[config.mk]
export PLATFORM = asap7
export DESIGN_NAME = adc_att_ctrl
export DESIGN_NICKNAME = d
export VERILOG_FILES = /design/src/rtl/adc_att_pkg.sv /design/src/rtl/att_timer.sv /design/src/rtl/cdc_sync.sv /design/src/rtl/adc_att_ctrl.sv
export SDC_FILE = /design/constraint.sdc
export NUM_CORES = 1
export LEC_CHECK = 0
export BUFFER_PORTS_ARGS = -buffer_cell BUFx2_ASAP7_75t_R
export CORE_MARGIN = 2
export CORE_UTILIZATION = 57
export CORNER = TC
export CTS_BUF_LIST = BUFx4_ASAP7_75t_R
export DETAILED_ROUTE_END_ITERATION = 12
export HOLD_SLACK_MARGIN = 15.0
export PLACE_DENSITY = 0.88
export SYNTH_ARGS = -nofsm -noshare
export SYNTH_HDL_FRONTEND = slang
export SYNTH_SLANG_ARGS = --single-unit
[constraint.sdc]
# times in ps, capacitances in fF
create_clock -name clock -period 340 [get_ports clock]
set_clock_uncertainty 5 [all_clocks]
set_input_delay 51 -clock clock [delete_from_list [all_inputs] [get_ports clock]]
set_output_delay 51 -clock clock [all_outputs]
set_load 1 [all_outputs]
[src/rtl/adc_att_pkg.sv]
// Shared types and defaults for the ADC attenuator controller.
package adc_att_pkg;

    typedef enum logic [1:0] {
        IDLE   = 2'd0,
        SETTLE = 2'd1,
        HOLD   = 2'd2,
        DECAY  = 2'd3
    } att_state_t;

    localparam int ATT_W_DEF       = 5;
    localparam int ATT_MAX_DEF     = 31;
    localparam int STEP_UP_DEF     = 3;
    localparam int SETTLE_CLKS_DEF = 256;
    localparam int HOLD_CLKS_DEF   = 40000;
    localparam int DECAY_CLKS_DEF  = 8000;

    // Width needed to hold the longest timer reload value (count - 1).
    function automatic int tmr_width(input int a, input int b, input int c);
        int m;
        m = a;
        if (b > m) m = b;
        if (c > m) m = c;
        return (m < 2) ? 1 : $clog2(m);
    endfunction

    localparam int TMR_W = tmr_width(SETTLE_CLKS_DEF, HOLD_CLKS_DEF, DECAY_CLKS_DEF);

endpackage

[src/rtl/att_timer.sv]
// Loadable down-counter shared by all controller states; holds at zero.
module att_timer #(
    parameter int W = 16
) (
    input  logic         clock,
    input  logic         reset,
    input  logic         load,
    input  logic [W-1:0] value,
    output logic         zero
);

    logic [W-1:0] count;

    always_ff @(posedge clock or posedge reset) begin
        if (reset)
            count <= '0;
        else if (load)
            count <= value;
        else if (count != '0)
            count <= count - W'(1);
    end

    assign zero = (count == '0);

endmodule

[src/rtl/cdc_sync.sv]
// Two-flop synchroniser for asynchronous level inputs.
module cdc_sync #(
    parameter int W = 1
) (
    input  logic         clock,
    input  logic         reset,
    input  logic [W-1:0] d,
    output logic [W-1:0] q
);

    logic [W-1:0] meta;

    always_ff @(posedge clock or posedge reset) begin
        if (reset) begin
            meta <= '0;
            q    <= '0;
        end else begin
            meta <= d;
            q    <= meta;
        end
    end

endmodule

[src/rtl/adc_att_ctrl.sv]
// ADC front-end attenuator controller: steps att up on overrange, holds, then decays to manual_att.
// Optional clip LED stretcher is built when ADC_ATT_CLIP_LED_EN is defined.
module adc_att_ctrl
    import adc_att_pkg::*;
#(
    parameter int ATT_W       = ATT_W_DEF,
    parameter int ATT_MAX     = ATT_MAX_DEF,
    parameter int STEP_UP     = STEP_UP_DEF,
    parameter int SETTLE_CLKS = SETTLE_CLKS_DEF,
    parameter int HOLD_CLKS   = HOLD_CLKS_DEF,
    parameter int DECAY_CLKS  = DECAY_CLKS_DEF
) (
    input  logic             clock,
    input  logic             reset,
    input  logic             adc_overrange,
    input  logic             auto_en,
    input  logic [ATT_W-1:0] manual_att,
    output logic [ATT_W-1:0] att,
    output logic             att_stb,
    output logic             auto_active,
    output logic             led_red
);

    localparam int TW = tmr_width(SETTLE_CLKS, HOLD_CLKS, DECAY_CLKS);
    localparam logic [TW-1:0]  SETTLE_LD = TW'(SETTLE_CLKS - 1);
    localparam logic [TW-1:0]  HOLD_LD   = TW'(HOLD_CLKS - 1);
    localparam logic [TW-1:0]  DECAY_LD  = TW'(DECAY_CLKS - 1);
    localparam logic [ATT_W:0] ATT_MAX_X = (ATT_W + 1)'(ATT_MAX);
    localparam logic [ATT_W:0] STEP_X    = (ATT_W + 1)'(STEP_UP);

    att_state_t       state, state_nxt;
    logic [ATT_W-1:0] att_nxt, att_sat, att_dec;
    logic [ATT_W:0]   att_up;
    logic             ovf, tmr_zero, tmr_load, do_step;
    logic             decay_run, decay_run_nxt;
    logic [TW-1:0]    tmr_val;

    cdc_sync #(.W(1)) u_sync (
        .clock (clock),
        .reset (reset),
        .d     (adc_overrange),
        .q     (ovf)
    );

    att_timer #(.W(TW)) u_timer (
        .clock (clock),
        .reset (reset),
        .load  (tmr_load),
        .value (tmr_val),
        .zero  (tmr_zero)
    );

    // Step-up is done one bit wider so the clamp sees the true sum.
    assign att_up  = {1'b0, att} + STEP_X;
    assign att_sat = (att_up > ATT_MAX_X) ? ATT_MAX_X[ATT_W-1:0] : att_up[ATT_W-1:0];
    assign att_dec = att - ATT_W'(1);

    // decay_run marks a SETTLE entered from a decay step: it returns to DECAY
    // rather than sitting through another full HOLD period.
    always_comb begin
        state_nxt     = state;
        att_nxt       = att;
        decay_run_nxt = decay_run;
        tmr_load      = 1'b0;
        tmr_val       = '0;
        do_step       = 1'b0;
        if (!auto_en) begin
            state_nxt = IDLE;
            att_nxt   = manual_att;
            tmr_load  = 1'b1;
        end else if (manual_att > att) begin
            state_nxt = IDLE;
            att_nxt   = manual_att;
            tmr_load  = 1'b1;
        end else begin
            case (state)
                IDLE: begin
                    if (ovf) do_step = 1'b1;
                    else     att_nxt = manual_att;
                end
                SETTLE: begin
                    if (tmr_zero) begin
                        tmr_load  = 1'b1;
                        state_nxt = decay_run ? DECAY : HOLD;
                        tmr_val   = decay_run ? DECAY_LD : HOLD_LD;
                    end
                end
                HOLD: begin
                    if (ovf) begin
                        do_step = 1'b1;
                    end else if (tmr_zero) begin
                        state_nxt = DECAY;
                        tmr_load  = 1'b1;
                        tmr_val   = DECAY_LD;
                    end
                end
                DECAY: begin
                    if (ovf) begin
                        do_step = 1'b1;
                    end else if (tmr_zero) begin
                        if (att > manual_att && att_dec != manual_att) begin
                            att_nxt       = att_dec;
                            state_nxt     = SETTLE;
                            decay_run_nxt = 1'b1;
                            tmr_load      = 1'b1;
                            tmr_val       = SETTLE_LD;
                        end else begin
                            if (att > manual_att) att_nxt = att_dec;
                            state_nxt = IDLE;
                        end
                    end
                end
                default: state_nxt = IDLE;
            endcase
            if (do_step) begin
                att_nxt       = att_sat;
                state_nxt     = SETTLE;
                decay_run_nxt = 1'b0;
                tmr_load      = 1'b1;
                tmr_val       = SETTLE_LD;
            end
        end
    end

    // att_stb is high for the first cycle a new att value is visible.
    always_ff @(posedge clock or posedge reset) begin
        if (reset) begin
            state       <= IDLE;
            att         <= '0;
            att_stb     <= 1'b0;
            auto_active <= 1'b0;
            decay_run   <= 1'b0;
        end else begin
            state       <= state_nxt;
            att         <= att_nxt;
            att_stb     <= (att_nxt != att);
            auto_active <= auto_en && (att_nxt > manual_att);
            decay_run   <= decay_run_nxt;
        end
    end

`ifdef ADC_ATT_CLIP_LED_EN
    logic [TW-1:0] led_cnt;

    always_ff @(posedge clock or posedge reset) begin
        if (reset) begin
            led_cnt <= '0;
            led_red <= 1'b0;
        end else if (ovf) begin
            led_cnt <= HOLD_LD;
            led_red <= 1'b1;
        end else if (led_cnt != '0) begin
            led_cnt <= led_cnt - TW'(1);
            led_red <= 1'b1;
        end else begin
            led_red <= 1'b0;
        end
    end
`else
    assign led_red = 1'b0;
`endif

endmodule
# [Word-level counts from Yosys, hierarchy flattened]
# Index checks and enable logic that the tools add are counted.
[word_totals] reg_bits=28 in_bits=9 out_inout_bits=8
[op_classes] addsub=3 order_cmp=4 eq_ne=12 muxes=52 n_bitwise=1 reduce_logical=12
[op_table] op="$mux W16" n=7
[op_table] op="$pmux W16 S3" n=1
[op_table] op="$mux W5" n=9
[op_table] op="$mux W13" n=2
[op_table] op="$ne A5 B5 Y1 const B" n=5
[op_table] op="$mux W8" n=3
[op_table] op="$mux W1" n=19
[op_table] op="$logic_not A16 Y1" n=1
[op_table] op="$mux W2" n=8
[op_table] op="$reduce_bool A16 Y1" n=1
[op_table] op="$sub A16 B1 Y16 const B" n=1
[op_table] op="$gt A5 B5 Y1" n=3
[op_table] op="$reduce_and A6 Y1" n=2
[op_table] op="$ne A5 B5 Y1" n=2
[op_table] op="$pmux W5 S2" n=1
[op_table] op="$reduce_bool A2 Y1" n=4
[op_table] op="$add A5 B2 Y6 const B" n=1
[op_table] op="$gt A6 B5 Y1 const B" n=1
[op_table] op="$ne A6 B1 Y1 const B" n=1
[op_table] op="$pmux W2 S3" n=1
[op_table] op="$sub A5 B1 Y5 const B" n=1
[op_table] op="$eq A2 B2 Y1 const B" n=2
[op_table] op="$pmux W1 S3" n=1
[op_table] op="$reduce_or A3 Y1" n=1
[op_table] op="5 further kinds" n=6

# [Longest topological paths before layout]
# Gate-level depths: netlist of the first run.
[depth] word_depth=12 depth_mapped=10 ltp_nobuf=8

# [Cells and area by module]
# A second synthesis of the first run with hierarchy kept.
[hier_totals] hier_cells=315 area_unflattened_um2=40.547
[modules_own_cells] mod="adc_att_ctrl" instances=1 cells_per_inst=208 area_per_inst_um2=24.407
[modules_own_cells] mod="att_timer" instances=1 cells_per_inst=101 area_per_inst_um2=15.119
[modules_own_cells] mod="cdc_sync" instances=1 cells_per_inst=6 area_per_inst_um2=1.021

# [Worst setup path after synthesis of the first run]
# No wires, ideal clock.
[synth_timing] path_type="register -> register" from="register att[2]" to="register att_stb" arrival_time_ps=358.5 t_required_ps=326.5 setup_slack_ps=-32.0 path_stages_with_launch=11 path_buffers=2 path_cell_list="DFFASRHQNx1 > BUFx3 > AND2x2 > OR4x1 > OA21x2 > BUFx3 > AND2x2 > AO21x1 > AOI21x1 > XNOR2x2 > OR4x1"
[synth_between] elab_chain_len=11
[synth_rtl] element="from (decl)" line="adc_att_ctrl.sv:18" rtl="output logic [ATT_W-1:0] att,"
[synth_rtl] element="from (signal assigned)" line="adc_att_ctrl.sv:135" rtl="att <= att_nxt;"
[synth_rtl] element="$sub A5 B1 Y5" line="adc_att_ctrl.sv:56" rtl="assign att_dec = att - ATT_W'(1);"
[synth_rtl] element="$ne A5 B5 Y1" line="adc_att_ctrl.sv:101" rtl="if (att > manual_att && att_dec != manual_att) begin"
[synth_rtl] element="$logic_and A1 B1 Y1" line="adc_att_ctrl.sv:101"
[synth_rtl] element="$mux W5" line="adc_att_ctrl.sv:101"
[synth_rtl] element="$mux W5" line="adc_att_ctrl.sv:100" rtl="end else if (tmr_zero) begin"
[synth_rtl] element="$mux W5" line="adc_att_ctrl.sv:98" rtl="if (ovf) begin"
[synth_rtl] element="$pmux W5 S2" line="adc_att_ctrl.sv:76" rtl="case (state)"
[synth_rtl] element="$mux W5" line="adc_att_ctrl.sv:115" rtl="if (do_step) begin"
[synth_rtl] element="$mux W5 (*)" line="adc_att_ctrl.sv:71" rtl="end else if (manual_att > att) begin"
[synth_rtl] element="$mux W5 (*)" line="adc_att_ctrl.sv:67" rtl="if (!auto_en) begin"
[synth_rtl] element="named net att_nxt[1]" line="adc_att_ctrl.sv:32" rtl="logic [ATT_W-1:0] att_nxt, att_sat, att_dec;"
[synth_rtl] element="$ne A5 B5 Y1 (*)" line="adc_att_ctrl.sv:136" rtl="att_stb <= (att_nxt != att);"
[synth_rtl] element="to (signal assigned)" line="adc_att_ctrl.sv:136"
[synth_rtl] element="to (decl)" line="adc_att_ctrl.sv:19" rtl="output logic att_stb,"
# Mark *: on every way through the listed nets, which the timed path passes. The rest lies on a longest branch.
# A chain may end at the register's enable or synchronous reset.

# [Worst setup path after layout of the first run]
[layout_timing] from="register att[1]" to="register att_stb"
# Same word-level chain as after synthesis.

==> qor.csv, run 1 <==
stage,metric,value,unit
global_route,grt_max_degree,29,
floorplanning,fp.dieH,12.0,um
finish,layout.nets,410,
logic_synthesis,synth.most_common_cell,DFFASRHQNx1,
setup_path,cp_max_fo,7,
global_route,track_usage,0.0707,
route,wl,873,um
route,wire_per_inst,1.91,um
pwr,p_leak,42.4,nW
finish,finalNonFillerCells,458,
logic_synthesis,ys_seq_elements,28,
floorplanning,core,62.2,sq um
logic_synthesis,synth_cell_types,39,
clocking,clock_sinks,28,
clocking,clockRootBuffer,BUFx4,
logic_synthesis,synthTopCellsByCount,"DFFASRHQNx1, OA21x2, AO21x1, AND2x2, INVx1",
timing,worst_pin_slew,89.8,ps
finish,area_growth,34.0,%
logic_synthesis,syn_area_per_cell,0.131,sq um
min_path,hold_class,in2async,
floorplanning,die_area,144,sq um
timing,tns,-416,ps
setup_path,worstSetupPathType,reg2reg,
clocking,cts_buffer_depth,2,
timing,min_period,377,ps
setup_path,arrival,428,ps
timing,finalMaxSlewViolations,0,
floorplanning,fp.dieW,12.0,um
clocking,cts_made_buffers,3,
timing,fmax,2.66,GHz
place,gp_congestion,0.557,
timing,finalHoldViolCount,0,
global_route,grt_pass1_wl,1390,um
pwr,p_switching,0.289,mW
pwr,power-per-cell-area,14900,nW/um^2
route,drt_iter0_drc,88,
setup_path,r2r_cells,8,
setup_path,end_kind,flip-flop,
pwr,irDropWorstVdd,4.34,mV
route,vias,3148,
setup_path,rrSetupSlack,-37,ps
logic_synthesis,synthArstFlopShare,1.00,
floorplanning,io_pins,17,
place,dpl_cell_area,46.0,sq um
place,hpwl,680,um
pwr,pwr-share-clk,0.068,
route,ant_nets,0,
finish,drive_gt1_frac,0.528,
logic_synthesis,ys_seq_area_frac,0.292,
run,maxCapViolations,0,
route,drc,0,
clocking,clk_latency,57,ps
clocking,cts_tree,done,
timing,finalSetupViolCount,19,
finish,fin_util,0.785,
pwr,p_int,0.437,mW
setup_path,r2r_end,att_stb,
timing,layout_setup_ws,-36.5,ps
setup_path,r2r-start,att[1],
logic_synthesis,yosysWarnings,1,
timing,slew_headroom,0.719,
timing,worst_hold_slack,15.7,ps
timing,rsz0062_at_grt,yes,
setup_path,crit_required,391,ps
floorplanning,std_cell_rows,29,
finish,final_area,48.8,sq um
logic_synthesis,synth_top_area_frac,0.292,
route,drtPass1Iterations,3,
pwr,total_power,0.725,mW
pwr,comb_power_share,0.757,
global_route,grt-ovfl-total,0,
clocking,htree_levels,1,
run_status,status,finished with violations,
clocking,clk_pin_slew,32,ps
place,portBuffers,15,
floorplanning,initial_utilization,0.586,
pwr,seq_power_share,0.175,
run_status,violations,negative setup slack,
setup_path,worstSetupStartpointType,flip-flop,
route,vias_per_cell,6.87,
timing,post-route-period-util,1.11,
logic_synthesis,syn-cell-area,36.4,sq um
finish,antenna_cells,0,
logic_synthesis,synthTopCellsByArea,"DFFASRHQNx1, XNOR2x2, OA21x2",
logic_synthesis,synth_top_area_cell,DFFASRHQNx1,
place,pre_cts_slack,-39.2,ps
global_route,grt_pass1_vias,2954,
pwr,p_sw_frac,0.398,
logic_synthesis,ys.flop_type,DFFASRHQNx1,
finish,nFillCells,266,
logic_synthesis,syn_inst,277,
place,dp.cells,436,
[metal layers]
| metal | vias to the layer above | wire length (um) | track usage |
|---|---|---|---|
| M6 | 0 | 0 | 0 |
| M7 | - | 0 | 0 |
| M4 | 21 | 81 | 0.0143 |
| M5 | 0 | 11 | 0.0105 |
| M2 | 1725 | 285 | 0.142 |
| M1 | 1187 | - | - |
| M3 | 215 | 495 | 0.169 |
[registers in the layout (all words and copies together) (netlist names)]
signal,cells
u_sync.q,1
auto_active,1
decay_run,1
state,2
att_stb,1
u_timer.count,16
u_sync.meta,1
att,5
[cell usage in the layout, fill, tap and decap left out, drive strengths merged, types with 4 or more instances in the layout]
cell       count
INV           21
NAND3          5
DFFASRHQN     28
TIEHI         28
AND3          19
AO21          22
AND2          22
BUF          112
NOR2          11
OA211         11
OR3            6
XNOR2         22
AND4          11
NAND2         14
OA21          26
OR2            4
AOI21          9
[logic make-up after synthesis]
| logic type | Yosys count | share of synthesized area |
|---|---|---|
| simple gates | 99 | 0.264 |
| compound gates | 85 | 0.261 |
| buf+inv | 38 | 0.0697 |
| flops | 28 | 0.292 |
| xor+xnor | 25 | 0.111 |
| other cells | 2 | 0.00240 |
[area by class of cell]
type / count / area [sq um] / area share
tie: 29 / 1.27 / 0.0260
sequential: 28 / 10.6 / 0.218
clock buffer: 3 / 0.306 / 0.00628
inverter: 20 / 0.875 / 0.0179
multi-input combinational: 210 / 24.2 / 0.497
tap: 58 / 1.69 / 0.0347
timing repair buffer: 109 / 9.70 / 0.199
clock inverter: 1 / 0.0729 / 0.00149
[what timing repair did]
action	in CTS	in global routing
hold endpoints to repair	1	0
resized for setup	10	3
endpoints found under the setup margin	19	21
gates cloned	1	0
setup buffers	12	4
hold buffers	2	0
pin swaps	15	14
[worst max path at each step]
stage	start	to	slack, ps
floorplan	u_timer.count[5]	att_stb	-29
global placement	att[1]	att_stb	-35
detailed placement	att[1]	att_stb	-39
CTS	att[3]	att_stb	-32
global route	att[1]	auto_active	-42
finish	att[1]	att_stb	-37
[power by group through the flow]
stage / registers, mW / logic, mW / clock network [mW]
CTS: 0.127 / 0.537 / 0.0487
global placement: 0.129 / 0.501 / 0
floorplan: 0.130 / 0.369 / 0
finish: 0.127 / 0.549 / 0.0493
detailed placement: 0.130 / 0.510 / 0
global route: 0.129 / 0.568 / 0.0525
[critical path, stage by stage (launching register included)]
cell and delay, ps:
DFFASRHQNx1 75, XNOR2x2 42, OR5x2 68, AND4x2 30, AO21x1 22, AO32x1 37
AO22x2 34, XNOR2x1 23, OR4x1 39
Note: power is estimated with default switching activity, not from simulation.
==> inputs of run 2 (changes only) <==
- CORE_UTILIZATION: 57 -> 50
- PLACE_DENSITY: 0.88 -> 0.8
==> run 2 against run 1 <==
Net effect: the run still ends with negative setup slack unresolved; flip-flop and latch count unchanged; sequential share of layout area grew 0.71 points; die area is 9.2% higher; first-iteration DRC count is 14% lower; final area down 3.1%; core utilization fell by 12 points; clock power is 1% lower; clock-buffer cell count stayed put; critical path depth increased by 1; routed wire length down 7.1%; via count is 6.9% lower; hold slack worse by 0.18 ps; critical endpoint is now auto_active; largest cell class unchanged; highest routed layer unchanged.
==> qor.csv, run 2 (synthesized netlist as in run 1, its figures left out) <==
stage,metric,value,unit
pwr,p_leak,40.1,nW
pwr,total_power,0.694,mW
finish,final_common_cell,BUFx3,
global_route,grt_pass1_vias,2707,
timing,worst_pin_slew,86.3,ps
global_route,grt_pass1_wl,1290,um
clocking,clk_pin_slew,31,ps
global_route,track_usage,0.0629,
setup_path,crit_chain,OA211x2 -> OA22x2 -> BUFx6f -> OA21x2 -> AO21x1 -> OA31x2 -> XOR2x2 -> AO221x1 -> OR4x1,
place,hpwl,600,um
setup_path,path_buf_inv,1,
timing,worst_hold_slack,15.6,ps
floorplanning,initial_utilization,0.513,
pwr,power-per-cell-area,14700,nW/um^2
global_route,grtUsagem2,0.138,
clocking,cts_made_buffers,3,
run_status,violations,negative setup slack,
global_route,grt_use_m4,0.0127,
floorplanning,core,71.0,sq um
setup_path,worstSetupPathType,reg2reg,
clocking,cts_tree,done,
finish,fin_util,0.666,
clocking,cts_buffer_depth,2,
route,drtPass1Iterations,4,
floorplanning,fp.dieW,12.5,um
timing,min_period,376,ps
setup_path,worstSetupStartpointType,flip-flop,
setup_path,cp_top_family,compound AO/OA/AOI/OAI gates,
timing,finalMaxSlewViolations,0,
setup_path,cp_max_fo,5,
timing,post-route-period-util,1.11,
global_route,m3_usage,0.141,
clocking,clock_sinks,28,
clocking,htree_levels,1,
timing,fmax,2.66,GHz
finish,drive_gt1_frac,0.507,
finish,antenna_cells,0,
setup_path,crit_required,391,ps
route,drt_iter0_drc,76,
finish,largest_reg_flops,16,
floorplanning,die_area,157,sq um
route,wire_per_inst,1.82,um
global_route,top_usage_layer,M3,
route,vias_per_cell,6.59,
run,maxCapViolations,0,
setup_path,arrival,427,ps
setup_path,end_kind,flip-flop,
floorplanning,std_cell_rows,31,
place,pre_cts_slack,-44.7,ps
clocking,clockRootBuffer,BUFx4,
place,portBuffers,15,
route,ant_nets,0,
min_path,hold_class,in2async,
route,drc,0,
global_route,grt-ovfl-total,0,
setup_path,cp_slowest_cell,DFFASRHQNx1,
finish,area_growth,29.8,%
timing,rsz0062_at_grt,yes,
timing,finalHoldViolCount,0,
run_status,status,finished with violations,
finish,largest-register,u_timer.count,
timing,layout_setup_ws,-36.0,ps
timing,finalSetupViolCount,21,
clocking,clk_latency,57,ps
timing,slew_headroom,0.730,
floorplanning,fp.dieH,12.5,um
place,gp_congestion,0.545,
finish,layout.nets,393,
route,vias,2931,
pwr,irDropWorstVdd,3.88,mV
finish,top_regs,"u_timer.count (16), att (5), state (2)",
finish,nFillCells,355,
global_route,grt_max_degree,29,
setup_path,cp_slowest_stage_delay,82,ps
route,wl,811,um
floorplanning,io_pins,17,
finish,mostFrequentLayoutCells,"BUFx3, DFFASRHQNx1, TIEHIx1",
-- run 2: cell count changes in the layout (fill, tap and decap cells not counted), sizes merged --
cell / delta
BUF: -17
-- run 2: layout make-up --
| class | count | area (sq um) | area share |
|---|---|---|---|
| clock buffer | 3 | 0.306 | 0.00648 |
| timing repair buffer | 92 | 8.38 | 0.177 |
| multi-input combinational | 210 | 23.9 | 0.506 |
| clock inverter | 1 | 0.0729 | 0.00154 |
| tie | 29 | 1.27 | 0.0269 |
| sequential | 28 | 10.6 | 0.225 |
| tap | 62 | 1.81 | 0.0383 |
| inverter | 20 | 0.889 | 0.0188 |
-- run 2: timing repair --
item / in CTS / in global routing
setup buffers: 8 / 3
gates resized for setup: 10 / 4
gates cloned: 1 / 0
setup endpoints to repair: 20 / 20
endpoints found under the hold margin: 1 / 0
pin swaps: 13 / 14
hold buffers: 2 / 0
-- run 2: worst paths after layout --
kind	from	end	slack [ps]	cells after the start
max in group asynchronous	reset	decay_run	287	3
worst max-delay path	att[0]	auto_active	-36	9
worst max register to register	att[0]	auto_active	-36	9
min in group clock	adc_overrange	u_sync.meta	19	3
worst min-delay path	reset	att_stb	16	3
worst min register to register	u_sync.meta	u_sync.q	40	1
-- run 2: per-layer routing --
metal / vias to the layer above / routed length [um]
M1: 1152 / -
M2: 1579 / 284
M3: 190 / 432
M4: 10 / 84
M5: 0 / 9
M6: 0 / 0
M7: - / 0
-- run 2: through the flow --
stage	TNS [ps]	cells	instance area [sq um]
2_1_floorplan	-144	304	38.1
3_3_place_gp	-550	427	45.0
3_5_place_dp	-659	427	45.0
4_1_cts	-425	442	46.7
5_1_grt	-657	445	47.2
6_report	-518	445	47.2
-- run 2: where the power goes --
part           total (mW)  internal (mW)  switching [mW]  leakage, nW
combinational       0.518          0.290           0.227         35.2
sequential          0.127          0.107          0.0201         4.46
clock              0.0487         0.0175          0.0312        0.435
total               0.694          0.415           0.279         40.1
-- run 2: worst register-to-register path, stage by stage (launching register included) --
cell and delay (ps):
DFFASRHQNx1 82, OA211x2 49, OA22x2 31, BUFx6f 20, OA21x2 33, AO21x1 29, OA31x2 29, XOR2x2 28
AO221x1 34, OR4x1 35
==> inputs of run 3 (changes only) <==
- CORE_MARGIN: 2 -> 0.5
- CORE_UTILIZATION: 50 -> 30
- PLACE_DENSITY: 0.8 -> 0.57
==> run 3 against run 2 <==
Net effect: non-clock buffer count up 18; the flow still finishes with violations (negative setup slack); highest routed layer unchanged; power increased by 3.2%; largest cell class unchanged; clock power rose by 2%.
==> qor.csv, run 3 (synthesized netlist as in run 1, its figures left out) <==
stage,metric,value,unit
run_status,status,finished with violations,
run_status,violations,negative setup slack,
finish,nFillCells,645,
clocking,clk_latency,57,ps
route,drc,0,
setup_path,worstSetupStartpointType,flip-flop,
place,dp.cells,460,
setup_path,cp_max_fo,5,
setup_path,r2r_cells,9,
floorplanning,io_pins,17,
timing,rsz0062_at_grt,yes,
place,hpwl,642,um
setup_path,cp_slowest_cell,DFFASRHQNx1,
clocking,htree_levels,1,
finish,layout.nets,411,
timing,finalHoldViolCount,0,
global_route,grt_max_degree,21,
pwr,power-per-cell-area,14500,nW/um^2
timing,worst_pin_slew,95.0,ps
place,gp_congestion,0.558,
route,wl_m4,40,um
pwr,p_leak,41.6,nW
floorplanning,fp.dieH,12.0,um
route,wl,795,um
finish,largest_reg_flops,16,
finish,drive_gt1_frac,0.529,
setup_path,arrival,427,ps
clocking,cts_buffer_depth,2,
clocking,cts_tree,done,
setup_path,crit_chain,BUFx3 -> AND4x1 -> XNOR2x2 -> OA211x2 -> AO211x2 -> OA211x2 -> AO32x1 -> AO21x1 -> AND2x2,
timing,layout_setup_ws,-33.3,ps
setup_path,end_kind,flip-flop,
finish,largest-register,u_timer.count,
setup_path,path_common_cell,OA211x2,
timing,finalSetupViolCount,20,
timing,post-route-period-util,1.10,
finish,mostFrequentLayoutCells,"BUFx3, DFFASRHQNx1, TIEHIx1",
floorplanning,fp.dieW,12.0,um
route,wl_m3,423,um
floorplanning,initial_utilization,0.307,
finish,fin_util,0.416,
route,drt_iter0_drc,38,
global_route,grt_pass1_vias,2765,
timing,min_period,373,ps
min_path,hold_class,in2reg,
route,ant_nets,0,
run,maxCapViolations,0,
finish,area_growth,35.3,%
floorplanning,die_area,144,sq um
pwr,irDropWorstVdd,6.65,mV
clocking,clockRootBuffer,BUFx4,
global_route,grt-ovfl-total,0,
setup_path,rrSetupSlack,-33,ps
route,drtPass1Iterations,2,
finish,finalNonFillerCells,481,
setup_path,crit_required,393,ps
clocking,clk_pin_slew,32,ps
pwr,total_power,0.716,mW
setup_path,worstSetupPathType,reg2reg,
clocking,clock_sinks,28,
route,vias_per_cell,6.22,
global_route,track_usage,0.0671,
place,pre_cts_slack,-39.6,ps
timing,worst_hold_slack,19.1,ps
finish,top_regs,"u_timer.count (16), att (5), state (2)",
floorplanning,core,118,sq um
global_route,grt_pass1_wl,1280,um
timing,slew_headroom,0.703,
place,portBuffers,15,
route,dr.max_layer_used,M5,
route,wire_per_inst,1.65,um
route,vias,2993,
setup_path,cp_slowest_stage_delay,77,ps
route,m2Wirelength,325,um
timing,fmax,2.68,GHz
finish,antenna_cells,0,
finish,final_common_cell,BUFx3,
floorplanning,std_cell_rows,40,
timing,finalMaxSlewViolations,0,
min_path,whs_path_depth,3,
clocking,cts_made_buffers,3,
## run 3: changes by cell type in the layout (fill, tap and decap cells not counted), sizes merged
| cell | before | now |
|---|---|---|
| BUF | 95 | 113 |
## run 3: stage by stage
| stage | setup TNS [ps] | cell area [sq um] |
|---|---|---|
| 3_5_place_dp | -431 | 46.8 |
| 6_report | -458 | 49.3 |
| 4_1_cts | -466 | 48.3 |
| 5_1_grt | -631 | 49.3 |
| 2_1_floorplan | -144 | 38.1 |
| 3_3_place_gp | -426 | 46.8 |
## run 3: what timing repair did
item | 4_1_cts | 5_1_grt
hold endpoints to repair | 9 | 0
setup buffers | 4 | 9
pin swaps | 16 | 22
gates resized for setup | 6 | 2
cloned | 1 | 0
hold buffers | 3 | 0
endpoints found under the setup margin | 20 | 21
## run 3: path summary, 6_finish.rpt
kind | from | to
min in group asynchronous | reset | auto_active
min reg2reg | u_sync.meta | u_sync.q
max | att[1] | u_timer.count[11]
min | adc_overrange | u_sync.meta
max reg2reg | att[1] | u_timer.count[11]
max in group asynchronous | reset | u_timer.count[11]
## run 3: worst max-delay path, delay by kind of cell (launching register included)
kind                      cells  cell delay, ps
and+or+nand+nor               2              54
buffers and inverters         1              29
AOI/OAI and AO/OA             5             171
DFF                           1              77
xor gates and xnor gates      1              36
## run 3: where the power goes
| part | switching, mW | total [mW] | internal (mW) |
|---|---|---|---|
| Combinational | 0.231 | 0.541 | 0.310 |
| Clock | 0.0324 | 0.0499 | 0.0175 |
| Sequential | 0.0176 | 0.125 | 0.107 |
| Total | 0.281 | 0.716 | 0.435 |
## run 3: routing by layer
metal	track usage	up-vias
M1	-	1190
M2	0.158	1687
M3	0.148	107
M4	0.0103	9
M5	0.00730	0
M6	0	0
M7	0	-
## run 3: final cells by class
class / instances / area (sq um) / share of cell area
Tap cell: 80 / 2.33 / 0.0474
Multi-Input combinational cell: 210 / 24.1 / 0.489
Tie cell: 29 / 1.27 / 0.0258
Sequential cell: 28 / 10.6 / 0.216
Clock inverter: 1 / 0.0729 / 0.00148
Clock buffer: 3 / 0.306 / 0.00622
Timing Repair Buffer: 110 / 9.68 / 0.197
Inverter: 20 / 0.875 / 0.0178
